==> src/rtl/uart_rx_arbiter_pkg.sv <==
// Shared types and constants for the UART receive-queue arbiter.
package uart_arb_pkg;

    typedef enum logic [1:0] {
        IDLE  = 2'd0,
        POP   = 2'd1,
        DONE  = 2'd2,
        FLUSH = 2'd3
    } arb_state_t;

    localparam int BAUD_W = 13;
    localparam int DATA_W = 8;
    localparam int CNT_W  = 8;

    localparam logic [BAUD_W-1:0] BAUD_DEFAULT = 13'd5208;

endpackage

==> src/rtl/uart_rx_arbiter_if.sv <==
// Core request/data handshake plus the UART receiver's queue port.
interface uart_rx_arbiter_if #(
    parameter int NUM_REQ = 4
) ();
    import uart_arb_pkg::*;

    logic [NUM_REQ-1:0] req;
    logic [NUM_REQ-1:0] rvalid;
    logic [DATA_W-1:0]  rdata;
    logic               queue_empty;
    logic [CNT_W-1:0]   num_entries;
    logic [DATA_W-1:0]  rx_data;
    logic               read_entry;

    modport master (
        output req, queue_empty, num_entries, rx_data,
        input  rvalid, rdata, read_entry
    );

    modport slave (
        input  req, queue_empty, num_entries, rx_data,
        output rvalid, rdata, read_entry
    );

endinterface

==> src/rtl/uart_rx_arbiter_rr_pick.sv <==
// Combinational round-robin picker: first set request at or after rr_ptr, wrapping.
module rr_pick #(
    parameter  int NUM_REQ = 4,
    localparam int PTR_W   = $clog2(NUM_REQ)
) (
    input  logic [NUM_REQ-1:0] req,
    input  logic [PTR_W-1:0]   rr_ptr,
    output logic               any,
    output logic [PTR_W-1:0]   win
);

    localparam logic [PTR_W:0] SUM_N = (PTR_W+1)'(NUM_REQ);

    logic [NUM_REQ-1:0] rot;
    logic [PTR_W:0]     sum;

    always_comb begin
        // rot[i] is the request at offset i from rr_ptr
        rot = NUM_REQ'({req, req} >> rr_ptr);
        any = 1'b0;
        sum = '0;
        win = '0;
        for (int i = 0; i < NUM_REQ; i++) begin
            if (!any && rot[i]) begin
                any = 1'b1;
                sum = {1'b0, rr_ptr} + (PTR_W+1)'(i);
            end
        end
        if (sum >= SUM_N) begin
            win = PTR_W'(sum - SUM_N);
        end else begin
            win = PTR_W'(sum);
        end
    end

endmodule

==> src/rtl/uart_rx_arbiter.sv <==
// Round-robin sharing of the UART receive queue between NUM_REQ cores,
// with baud reload register and queue flush.
//
// state | meaning
// IDLE  | wait for flush request or a request with data available
// POP   | read_entry high, head byte captured into rdata
// DONE  | rvalid pulse to the winner, advance round-robin pointer
// FLUSH | pop every cycle until queue_empty is seen
module uart_rx_arbiter #(
    parameter int                             NUM_REQ      = 4,
    parameter logic [uart_arb_pkg::BAUD_W-1:0] BAUD_DEFAULT = uart_arb_pkg::BAUD_DEFAULT
) (
    input  logic                             clk,
    input  logic                             rst_n,
    uart_rx_arbiter_if.slave                 bus,
    input  logic                             cfg_we,
    input  logic [uart_arb_pkg::BAUD_W-1:0]  cfg_wdata,
    input  logic                             flush,
    output logic                             busy,
    output logic [uart_arb_pkg::CNT_W-1:0]   rx_count,
    output logic [uart_arb_pkg::BAUD_W-1:0]  baud_reload
);
    import uart_arb_pkg::*;

    localparam int PTR_W = $clog2(NUM_REQ);

    arb_state_t         state;
    logic [PTR_W-1:0]   rr_ptr;
    logic [PTR_W-1:0]   win;
    logic [PTR_W-1:0]   pick_win;
    logic               pick_any;
    logic               flush_pend;
    logic [NUM_REQ-1:0] rvalid_q;
    logic [DATA_W-1:0]  rdata_q;

    rr_pick #(.NUM_REQ(NUM_REQ)) u_rr_pick (
        .req    (bus.req),
        .rr_ptr (rr_ptr),
        .any    (pick_any),
        .win    (pick_win)
    );

    always_ff @(posedge clk or negedge rst_n) begin
        if (!rst_n) begin
            state      <= IDLE;
            rr_ptr     <= '0;
            win        <= '0;
            flush_pend <= 1'b0;
            rvalid_q   <= '0;
            rdata_q    <= '0;
        end else begin
            rvalid_q <= '0;
            case (state)
                IDLE: begin
                    if (flush_pend) begin
                        state <= FLUSH;
                    end else if (pick_any && !bus.queue_empty) begin
                        win   <= pick_win;
                        state <= POP;
                    end
                end
                POP: begin
                    rdata_q  <= bus.rx_data;
                    rvalid_q <= {{(NUM_REQ-1){1'b0}}, 1'b1} << win;
                    state    <= DONE;
                end
                DONE: begin
                    rr_ptr <= (win == PTR_W'(NUM_REQ-1)) ? '0 : win + PTR_W'(1);
                    state  <= IDLE;
                end
                FLUSH: begin
                    if (bus.queue_empty) begin
                        state <= IDLE;
                    end
                end
                default: state <= IDLE;
            endcase
            // A new flush pulse wins over the clear so it is never lost
            if (flush) begin
                flush_pend <= 1'b1;
            end else if (state == FLUSH && bus.queue_empty) begin
                flush_pend <= 1'b0;
            end
        end
    end

    always_ff @(posedge clk or negedge rst_n) begin
        if (!rst_n) begin
            baud_reload <= BAUD_DEFAULT;
            rx_count    <= '0;
        end else begin
            if (cfg_we) begin
                baud_reload <= cfg_wdata;
            end
            rx_count <= bus.num_entries;
        end
    end

    assign busy           = (state != IDLE);
    assign bus.read_entry = !bus.queue_empty && (state == POP || state == FLUSH);
    assign bus.rvalid     = rvalid_q;
    assign bus.rdata      = rdata_q;

endmodule

==> src/flat_wrapper.sv <==
// flat-port wrapper written by rule: the top's interface ports become plain ports
module uart_rx_arbiter_flat import uart_arb_pkg::*;
#(
    parameter int                             NUM_REQ      = 4,
    parameter logic [uart_arb_pkg::BAUD_W-1:0] BAUD_DEFAULT = uart_arb_pkg::BAUD_DEFAULT
)
  (clk, rst_n, cfg_we, cfg_wdata, flush, busy, rx_count, baud_reload, bus_req, bus_queue_empty, bus_num_entries, bus_rx_data, bus_rvalid, bus_rdata, bus_read_entry);
  uart_rx_arbiter_if #(.NUM_REQ(NUM_REQ)) bus_i ();
  input  logic clk;
  input  logic rst_n;
  input  logic cfg_we;
  input  logic [uart_arb_pkg::BAUD_W-1:0] cfg_wdata;
  input  logic flush;
  output logic busy;
  output logic [uart_arb_pkg::CNT_W-1:0] rx_count;
  output logic [uart_arb_pkg::BAUD_W-1:0] baud_reload;
  input wire logic [$bits(bus_i.req)-1:0] bus_req;
  input wire logic [$bits(bus_i.queue_empty)-1:0] bus_queue_empty;
  input wire logic [$bits(bus_i.num_entries)-1:0] bus_num_entries;
  input wire logic [$bits(bus_i.rx_data)-1:0] bus_rx_data;
  output wire logic [$bits(bus_i.rvalid)-1:0] bus_rvalid;
  output wire logic [$bits(bus_i.rdata)-1:0] bus_rdata;
  output wire logic [$bits(bus_i.read_entry)-1:0] bus_read_entry;
  assign bus_i.req = bus_req;
  assign bus_i.queue_empty = bus_queue_empty;
  assign bus_i.num_entries = bus_num_entries;
  assign bus_i.rx_data = bus_rx_data;
  assign bus_rvalid = bus_i.rvalid;
  assign bus_rdata = bus_i.rdata;
  assign bus_read_entry = bus_i.read_entry;
  uart_rx_arbiter #(.NUM_REQ(NUM_REQ), .BAUD_DEFAULT(BAUD_DEFAULT)) u_core (.clk(clk), .rst_n(rst_n), .bus(bus_i), .cfg_we(cfg_we), .cfg_wdata(cfg_wdata), .flush(flush), .busy(busy), .rx_count(rx_count), .baud_reload(baud_reload));
endmodule
==> config.mk <==
export PLATFORM = ihp-sg13g2
export DESIGN_NAME = uart_rx_arbiter_flat
export DESIGN_NICKNAME = d
export VERILOG_FILES = /design/src/rtl/uart_rx_arbiter_pkg.sv /design/src/rtl/uart_rx_arbiter_if.sv /design/src/rtl/uart_rx_arbiter_rr_pick.sv /design/src/rtl/uart_rx_arbiter.sv /design/src/flat_wrapper.sv
export SDC_FILE = /design/constraint.sdc
export NUM_CORES = 1
export LEC_CHECK = 0
export BUFFER_PORTS_ARGS = -buffer_cell sg13g2_buf_2
export CORE_UTILIZATION = 51
export DETAILED_ROUTE_END_ITERATION = 10
export GPL_ROUTABILITY_DRIVEN = 0
export PLACE_DENSITY = 0.89
export SYNTH_ARGS = -nofsm -noshare
export SYNTH_HDL_FRONTEND = slang
export SYNTH_SLANG_ARGS = --single-unit
==> constraint.sdc <==
create_clock -name clk -period 1.8 [get_ports clk]
set_clock_uncertainty 0.15 [all_clocks]
set_input_delay 0.09 -clock clk [delete_from_list [all_inputs] [get_ports clk]]
set_output_delay 0.09 -clock clk [all_outputs]
set_load 0.05 [all_outputs]
==> out/qor.yml, run 1 <==
grt_pass1_wl_mm: 9.691
core_um2: 5309
min-delay-start: "bus_req[0]"
clock_latency_ns: 0.21
layout_min_cycle_time_ns: 1.145
drt_iter0_markers: 61
clockBufferDepth: 2
timing.fmax_mhz: 873.4
grt_max_degree: 9
cts-htree-levels: 3
critPathKind: "primary input to asynchronous set/reset pin"
area_delta_synth_final_pct: 48.93
syn-mean-instance-area_um2: 24.41
cp_max_fo: 8
hold_viol: 0
final_layout_size_suffix_gt1_share_pct: 35.02
crit_end: "u_core.rx_count[4]"
design_area_um2: 4180
dr.pass1.iters: 4
timing.final.crit_share_pct: 63.61
totalWireLength_mm: 6.431
grt_pass1_vias: 1273
hold_path_class: "primary input to flop"
setup_tns_ns: 0
dieArea_um2: 11920
p_comb_share_pct: 28.1
final_max_slew_viol_count: 0
ios: 73
routedWlPerCell_um: 27.14
yosysSeqAreaShare_pct: 69.81
arrival_ns: 1.03
pwr-share-clk_pct: 13.3
r2r_start: "u_core.state[0]"
power_density_nw_per_um2: 644.4
initial_utilization_pct: 52.87
endpoint_kind: "asynchronous set/reset pin"
cp-start-kind: "primary input"
critPathLaunch: "rst_n"
rsz0062_at_grt: "false"
dieWidth_um: 109.2
synth_area_um2: 2807
tap_cells: 0
die_height_um: 109.2
worst_slew_pin_slew_ns: 0.2267
netlist_instances: 115
cts_inserted_buffers: 9
fp-row-count: 19
outcome: "finished clean"
clock-sinks: 40
path_clk_slew_ns: 0.04
hold_ws_ns: 0.02521
required_ns: 1.68
cellLeakagePower_nw: 112.7
cts_tree: "done"
finalSetupViolations: 0
vias: 1276
ys_warn_count: 1
ant_nets: 0
yosysUniqueCellTypes: 20
grt_remaining_overflow: 0
p_seq_share_pct: 58.6
dp_hpwl_mm: 4.556
place_area_um2: 3495
peakVddDrop_mv: 4.723
netSwitchingPower_uw: 732.7
reg2reg_depth: 3
ys_ff_latch: 40
r2r_slack_ns: 0.69
antenna_cells: 0
drc: 0
drv_fanout: 0
antenna_found_initial: 0
swShare_pct: 27.20
r2r-end: "u_core.bus.rdata[5]"
io_buffers: 72
grt_usage_pct: 7.503
vias_per_cell: 5.384
syn_nets: 153
slew_headroom_pct: 90.96
place_inst: 194
cap_violations: 0
p_int_mw: 1.961
final_nets: 277
finalNonFillerCells: 237
root_buffer: "buf_4"
[kinds of logic (layout without fill, tap and decap cells)]
logic type | Yosys count | after routing | synth area share [%]
xor+xnor | 1 | 1 | 0.5171
flops | 40 | 40 | 69.81
buf+inv | 11 | 133 | 2.909
simple gates | 30 | 30 | 9.438
mux | 19 | 19 | 12.28
compound gates | 14 | 14 | 5.042
[synth_stat cells (all sizes together)]
| master | n | share of area (%) |
|---|---|---|
| a21o | 1 | 0.45 |
| a21oi | 8 | 2.6 |
| a221oi | 2 | 1.0 |
| buf | 3 | 1.4 |
| dfrbpq | 40 | 70 |
| inv | 8 | 1.6 |
| mux2 | 19 | 12 |
| nand2 | 5 | 1.3 |
| nand2b | 2 | 0.65 |
| nand3 | 1 | 0.32 |
| nand3b | 2 | 0.90 |
| nor2 | 12 | 3.2 |
| nor2b | 4 | 1.3 |
| nor3 | 2 | 0.65 |
| nor4 | 1 | 0.78 |
| o21ai | 3 | 0.97 |
| or2 | 1 | 0.32 |
| xor2 | 1 | 0.52 |
[layer usage]
metal | GRT usage (%) | routed length, um | vias to the layer above
Metal4 | 0 | 67 | 0
Metal3 | 9.447 | 2452 | 19
Metal5 | 0 | 0 | -
Metal1 | - | - | 667
Metal2 | 22.40 | 3911 | 590
[critical path: stages]
cell	delay (ns)
dlygate4sd3_1	0.34
buf_2	0.12
buf_1	0.22
buf_1	0.25
[sequential cells by signal, summed over array words and instances, names as in the netlist]
| signal | cells |
|---|---|
| u_core.win | 2 |
| u_core.rx_count | 8 |
| u_core.state | 2 |
| u_core.baud_reload | 13 |
| u_core.flush_pend | 1 |
| u_core.rr_ptr | 2 |
| u_core.bus.rvalid | 4 |
| u_core.bus.rdata | 8 |
[power by group through the flow]
stage               logic (mW)  registers (mW)  clock network (mW)
floorplan                0.290            1.77                   0
global placement         0.682            1.57                   0
detailed placement       0.708            1.59                   0
CTS                      0.755            1.57               0.360
global route             0.799            1.60               0.393
finish                   0.758            1.58               0.359
[metrics by stage]
step | total power, mW | util, % | setup WS [ns]
2_1_floorplan | 2.058 | - | 0.7326
3_3_place_gp | 2.251 | 65.82 | 0.7806
3_5_place_dp | 2.294 | 65.82 | 0.7085
4_1_cts | 2.688 | 78.74 | 0.6602
5_1_grt | 2.792 | 78.74 | 0.6035
6_report | 2.694 | 78.74 | 0.6550
[timing repair]
item                                   4_1_cts  5_1_grt
setup buffers                                0        0
hold buffers                                34        0
endpoints found under the hold margin       36        0
gates resized for setup                      0        0
[cells in the final DEF (no fill, tap or decap)]
master         instances
nor2b_1                4
mux2_1                19
o21ai_1                3
a21o_1                 1
a21oi_1                8
nand3b_1               2
or2_1                  1
a221oi_1               2
nand2_1                5
nand2b_1               2
buf_4                  9
nor2_2                 1
nand3_1                1
nor4_2                 1
nor2_1                11
buf_2                 72
buf_1                 10
inv_1                  8
dfrbpq_1              40
dlygate4sd3_1         34
xor2_1                 1
nor3_1                 2
[final cells by class]
class,instances,area [um^2]
flip-flops and latches,40,1960
inverters,8,43.55
repair buffers,116,1281
clock buffers,9,130.6
multi-input cells,64,765.7
fillers,184,1129
[how the worst min path moves through the flow]
stage	end	slack, ns	depth (start not counted)
floorplan	u_core.rx_count[0]	-0.03	0
global placement	u_core.rx_count[3]	0.03	1
detailed placement	u_core.rx_count[5]	0.03	1
CTS	u_core.win[1]	0.02	3
global route	u_core.win[0]	0.04	4
finish	u_core.win[1]	0.03	3
No activity file was read; power rests on OpenSTA's default activity.
==> inputs of run 2 (changes only) <==
--- a/config.mk
+++ b/config.mk
@@ -6,10 +6,10 @@
 export NUM_CORES = 1
 export LEC_CHECK = 0
 export BUFFER_PORTS_ARGS = -buffer_cell sg13g2_buf_2
-export CORE_UTILIZATION = 51
+export CORE_UTILIZATION = 47
 export DETAILED_ROUTE_END_ITERATION = 10
 export GPL_ROUTABILITY_DRIVEN = 0
-export PLACE_DENSITY = 0.89
+export PLACE_DENSITY = 0.83
 export SYNTH_ARGS = -nofsm -noshare
 export SYNTH_HDL_FRONTEND = slang
 export SYNTH_SLANG_ARGS = --single-unit
==> constraint.sdc (replaced) <==
create_clock -name clk -period 1.1 [get_ports clk]
set_clock_uncertainty 0.15 [all_clocks]
set_input_delay 0.055 -clock clk [delete_from_list [all_inputs] [get_ports clk]]
set_output_delay 0.055 -clock clk [all_outputs]
set_load 0.05 [all_outputs]
==> out/qor.yml, run 2 (synthesis gave the netlist of run 1 again) <==
area_delta_synth_final_pct: 52.68
endpoint_kind: "flop"
die_height_um: 112.3
grt_pass1_vias: 1377
antenna_cells: 0
clockBufferDepth: 2
final_nets: 282
grt_pass1_wl_mm: 9.741
regArea_um2: 1960
top_layer: "Metal4"
dr.pass1.iters: 5
cts_tree: "done"
final_layout_size_suffix_gt1_share_pct: 35.95
io_buffers: 72
drt_iter0_markers: 73
largest_reg_flops: 13
timing.fmax_mhz: 944.3
rsz0062_at_grt: "false"
power_density_nw_per_um2: 1030
final_common_cell: "buf_2"
slew_headroom_pct: 91.93
worst_slew_pin_slew_ns: 0.2024
cts_setup_buffers: 0
slowest_delay_ns: 0.36
p_total_mw: 4.413
path_buf_inv: 2
hold_viol: 0
path_clk_slew_ns: 0.04
cap_violations: 0
cts_inserted_buffers: 9
routedLengthmetal2_mm: 3.817
setup_tns_ns: 0
largest-register: "u_core.baud_reload"
most-common-layout-cells: "74 x buf_2, 40 x dfrbpq_1, 39 x dlygate4sd3_1, 19 x mux2_1, 11 x nor2_1"
cp_slowest_cell: "dlygate4sd3_1"
routedWlPerCell_um: 26.10
grt_usage_pct: 7.332
vias: 1285
cp_max_fo: 4
multiInputGateArea_um2: 769.3
cts-htree-levels: 3
timing.final.crit_share_pct: 96.27
drv_fanout: 0
fill_cells: 229
place_area_um2: 3514
grt_max_degree: 9
root_buffer: "buf_4"
ant_nets: 0
final_max_slew_viol_count: 0
grt_remaining_overflow: 0
ios: 73
wl_metal3_mm: 2.405
design_area_um2: 4286
peakVddDrop_mv: 4.172
antenna_found_initial: 0
clock-sinks: 40
tap_cells: 0
finalSetupViolations: 0
crit_chain: "dlygate4sd3_1, buf_2, nor4_2, nor2_2, nand3b_1, mux2_1"
dieWidth_um: 112.3
clock_latency_ns: 0.22
arrival_ns: 1.01
critPathTopFamily: "buffers and inverters"
dieArea_um2: 12610
required_ns: 1.05
hold_ws_ns: 0.03316
dr_wl_metal4_um: 94
core_um2: 5806
totalWireLength_mm: 6.317
layout_min_cycle_time_ns: 1.059
cp-start-kind: "primary input"
initial_utilization_pct: 48.34
critPathKind: "primary input to flop"
outcome: "finished clean"
dp_hpwl_mm: 4.537
fp-row-count: 20
drc: 0
hold_path_class: "primary input to flop"
vias_per_cell: 5.310
cellLeakagePower_nw: 137.3
-- run 2: cell count changes in the layout (fill, tap and decap cells not counted), sizes merged --
cell / before / now
dlygate4sd3: 34 / 39
-- run 2: final cells by class --
type / instances / share of cell area (%)
Sequential cell: 40 / 45.72
Clock buffer: 9 / 3.048
Timing Repair Buffer: 121 / 32.26
Inverter: 8 / 1.016
Multi-Input combinational cell: 64 / 17.95
-- run 2: worst min-delay path: stages --
cell and delay [ns]:
buf_2 0.08, a21oi_1 0.08, a221oi_1 0.05, mux2_1 0.11
-- run 2: metal layers --
| metal | global-route usage [%] | vias to the layer above |
|---|---|---|
| Metal1 | - | 682 |
| Metal3 | 9.679 | 22 |
| Metal2 | 21.16 | 581 |
| Metal5 | 0 | - |
| Metal4 | 0 | 0 |
-- run 2: worst paths after layout --
check / startpoint / to / slack [ns] / depth (start not counted)
worst min-delay path: bus_req[2] / u_core.win[1] / 0.03 / 4
worst max-delay path: bus_req[3] / u_core.win[1] / 0.04 / 6
max in group asynchronous: rst_n / u_core.baud_reload[4] / 0.20 / 4
min in group asynchronous: rst_n / u_core.rr_ptr[1] / 0.28 / 2
worst max register to register: u_core.state[0] / u_core.bus.rdata[2] / 0.09 / 3
worst min register to register: u_core.baud_reload[10] / u_core.baud_reload[10] / 0.16 / 2
-- run 2: through the flow --
step	utilization, %	worst slack [ns]	cells
floorplan	-	0.03255	115
global placement	60.53	0.1515	194
detailed placement	60.53	0.09962	194
CTS	73.75	0.05978	242
global route	73.81	0.01056	242
finish	73.81	0.04101	242
-- run 2: power breakdown --
part	switching [mW]	internal [mW]	total, mW
registers	0.163	2.40	2.56
logic	0.723	0.537	1.26
clock network	0.293	0.299	0.593
total	1.18	3.23	4.41
-- run 2: timing repair --
action,CTS,global route
endpoints found under the setup margin,0,1
resized for setup,0,1
hold buffers,39,0
endpoints found under the hold margin,38,0
==> inputs of run 3 (changes only) <==
--- a/config.mk
+++ b/config.mk
@@ -6,10 +6,10 @@
 export NUM_CORES = 1
 export LEC_CHECK = 0
 export BUFFER_PORTS_ARGS = -buffer_cell sg13g2_buf_2
-export CORE_UTILIZATION = 47
+export CORE_UTILIZATION = 43
 export DETAILED_ROUTE_END_ITERATION = 10
 export GPL_ROUTABILITY_DRIVEN = 0
-export PLACE_DENSITY = 0.83
+export PLACE_DENSITY = 0.8
 export SYNTH_ARGS = -nofsm -noshare
 export SYNTH_HDL_FRONTEND = slang
 export SYNTH_SLANG_ARGS = --single-unit
==> constraint.sdc (replaced) <==
create_clock -name clk -period 0.9 [get_ports clk]
set_clock_uncertainty 0.15 [all_clocks]
set_input_delay 0.045 -clock clk [delete_from_list [all_inputs] [get_ports clk]]
set_output_delay 0.045 -clock clk [all_outputs]
set_load 0.05 [all_outputs]
==> out/qor.yml, run 3 (synthesis gave the netlist of run 1 again) <==
critPathKind: "primary input to flop"
die_height_um: 115.8
vias: 1270
drc: 0
place_inst: 198
cellLeakagePower_nw: 158.9
cp-start-kind: "primary input"
hold_path_class: "primary input to flop"
fp-row-count: 21
most-common-layout-cells: "74 x buf_2, 38 x dlygate4sd3_1, 37 x dfrbpq_1, 19 x mux2_1"
outcome: "complete, but fails checks"
cts_tree: "done"
largest-register: "u_core.baud_reload"
slowest_delay_ns: 0.38
worst_slack_ns: -0.03747
clock-sinks: 40
dieWidth_um: 115.8
final_nets: 292
timing.final.crit_share_pct: 104.2
antenna_found_initial: 0
finalNonFillerCells: 252
violations: "setup timing"
vias_per_cell: 5.040
final_common_cell: "buf_2"
tap_cells: 0
finalSetupViolations: 5
hold_viol: 0
dp_hpwl_mm: 4.341
slew_headroom_pct: 90.95
ant_nets: 0
power_density_nw_per_um2: 1277
timing.fmax_mhz: 1067
arrival_ns: 0.89
path_clk_slew_ns: 0.04
core_um2: 6363
final_util_pct: 70.23
initial_utilization_pct: 44.11
root_buffer: "buf_4"
cts_inserted_buffers: 9
endpoint_kind: "flop"
clockBufferDepth: 2
grt_usage_pct: 6.769
layout_min_cycle_time_ns: 0.9375
cap_violations: 0
io_buffers: 72
required_ns: 0.85
peakVddDrop_mv: 7.024
cts-htree-levels: 3
largest_reg_flops: 13
totalWireLength_mm: 6.397
final_layout_size_suffix_gt1_share_pct: 39.29
rsz0062_at_grt: "true"
regArea_um2: 1965
path_buf_inv: 2
grt_max_degree: 9
cp_slowest_cell: "dlygate4sd3_1"
fill_cells: 289
clock_latency_ns: 0.22
preCtsSetupSlack_ns: -0.01140
dieArea_um2: 13410
grt_pass1_vias: 1371
routedWlPerCell_um: 25.38
worst_slew_pin_slew_ns: 0.2270
grt_remaining_overflow: 0
multiInputGateArea_um2: 778.4
p_total_mw: 5.707
critPathTopFamily: "buffers and inverters"
drv_fanout: 0
dr.pass1.iters: 4
cp_max_fo: 4
drt_iter0_markers: 68
crit_chain: "buf_2, nor4_2, nor2_2, dlygate4sd3_1, nor2_1, o21ai_1"
ios: 73
area_delta_synth_final_pct: 59.21
grt_pass1_wl_mm: 9.806
final_max_slew_viol_count: 0
antenna_cells: 0
==> run 3: cell count changes in the layout (fill, tap and decap cells not counted), sizes merged <==
cell / delta
buf: +11
dlygate4sd3: -1
==> run 3: where the power goes <==
part / internal [mW] / switching [mW]
logic: 0.893 / 0.950
clock network: 0.366 / 0.372
registers: 2.94 / 0.185
total: 4.20 / 1.51
==> run 3: final timing paths <==
check,cells past startpoint,startpoint,endpoint,slack [ns]
min reg2reg,2,u_core.baud_reload[10],u_core.baud_reload[10],0.15
min,4,bus_req[1],u_core.win[0],0.03
max reg2reg,5,u_core.rr_ptr[1],u_core.win[1],-0.02
min in group asynchronous,2,rst_n,u_core.rr_ptr[1],0.24
max in group asynchronous,3,rst_n,u_core.bus.rdata[2],0.06
max,6,bus_req[0],u_core.state[0],-0.04
==> run 3: metal layers <==
layer	track usage, %	wire (um)	vias up
Metal3	9.791	2505	8
Metal1	-	-	697
Metal2	18.44	3828	565
Metal5	0	0	-
Metal4	0	63	0
==> run 3: per-stage QoR <==
step                hold WS, ns  cell area (um^2)  TNS (ns)
floorplan              -0.07277              2811         0
global placement       -0.01403              3574         0
detailed placement     -0.01342              3574  -0.01140
CTS                    -0.05911              4389  -0.07357
global route            0.02938              4469   -0.8075
finish                  0.02616              4469   -0.1132
==> run 3: area by class of cell <==
cell class | count | area share (%)
Timing Repair Buffer | 131 | 34.71
Clock buffer | 9 | 2.923
Sequential cell | 40 | 43.97
Multi-Input combinational cell | 64 | 17.42
Inverter | 8 | 0.9744
==> run 3: worst min-delay path, delay by kind of cell <==
kind / cells / cell delay, ns
buf+inv: 1 / 0.08
mux: 1 / 0.11
compound gates: 1 / 0.07
simple gates: 1 / 0.06
==> run 3: timing repair <==
item | 4_1_cts | 5_1_grt
setup endpoints to repair | 4 | 21
setup buffers | 4 | 4
hold endpoints to repair | 38 | 1
pin swaps | 1 | 5
gates resized for setup | 9 | 6
cloned | 0 | 0
hold buffers | 37 | 1
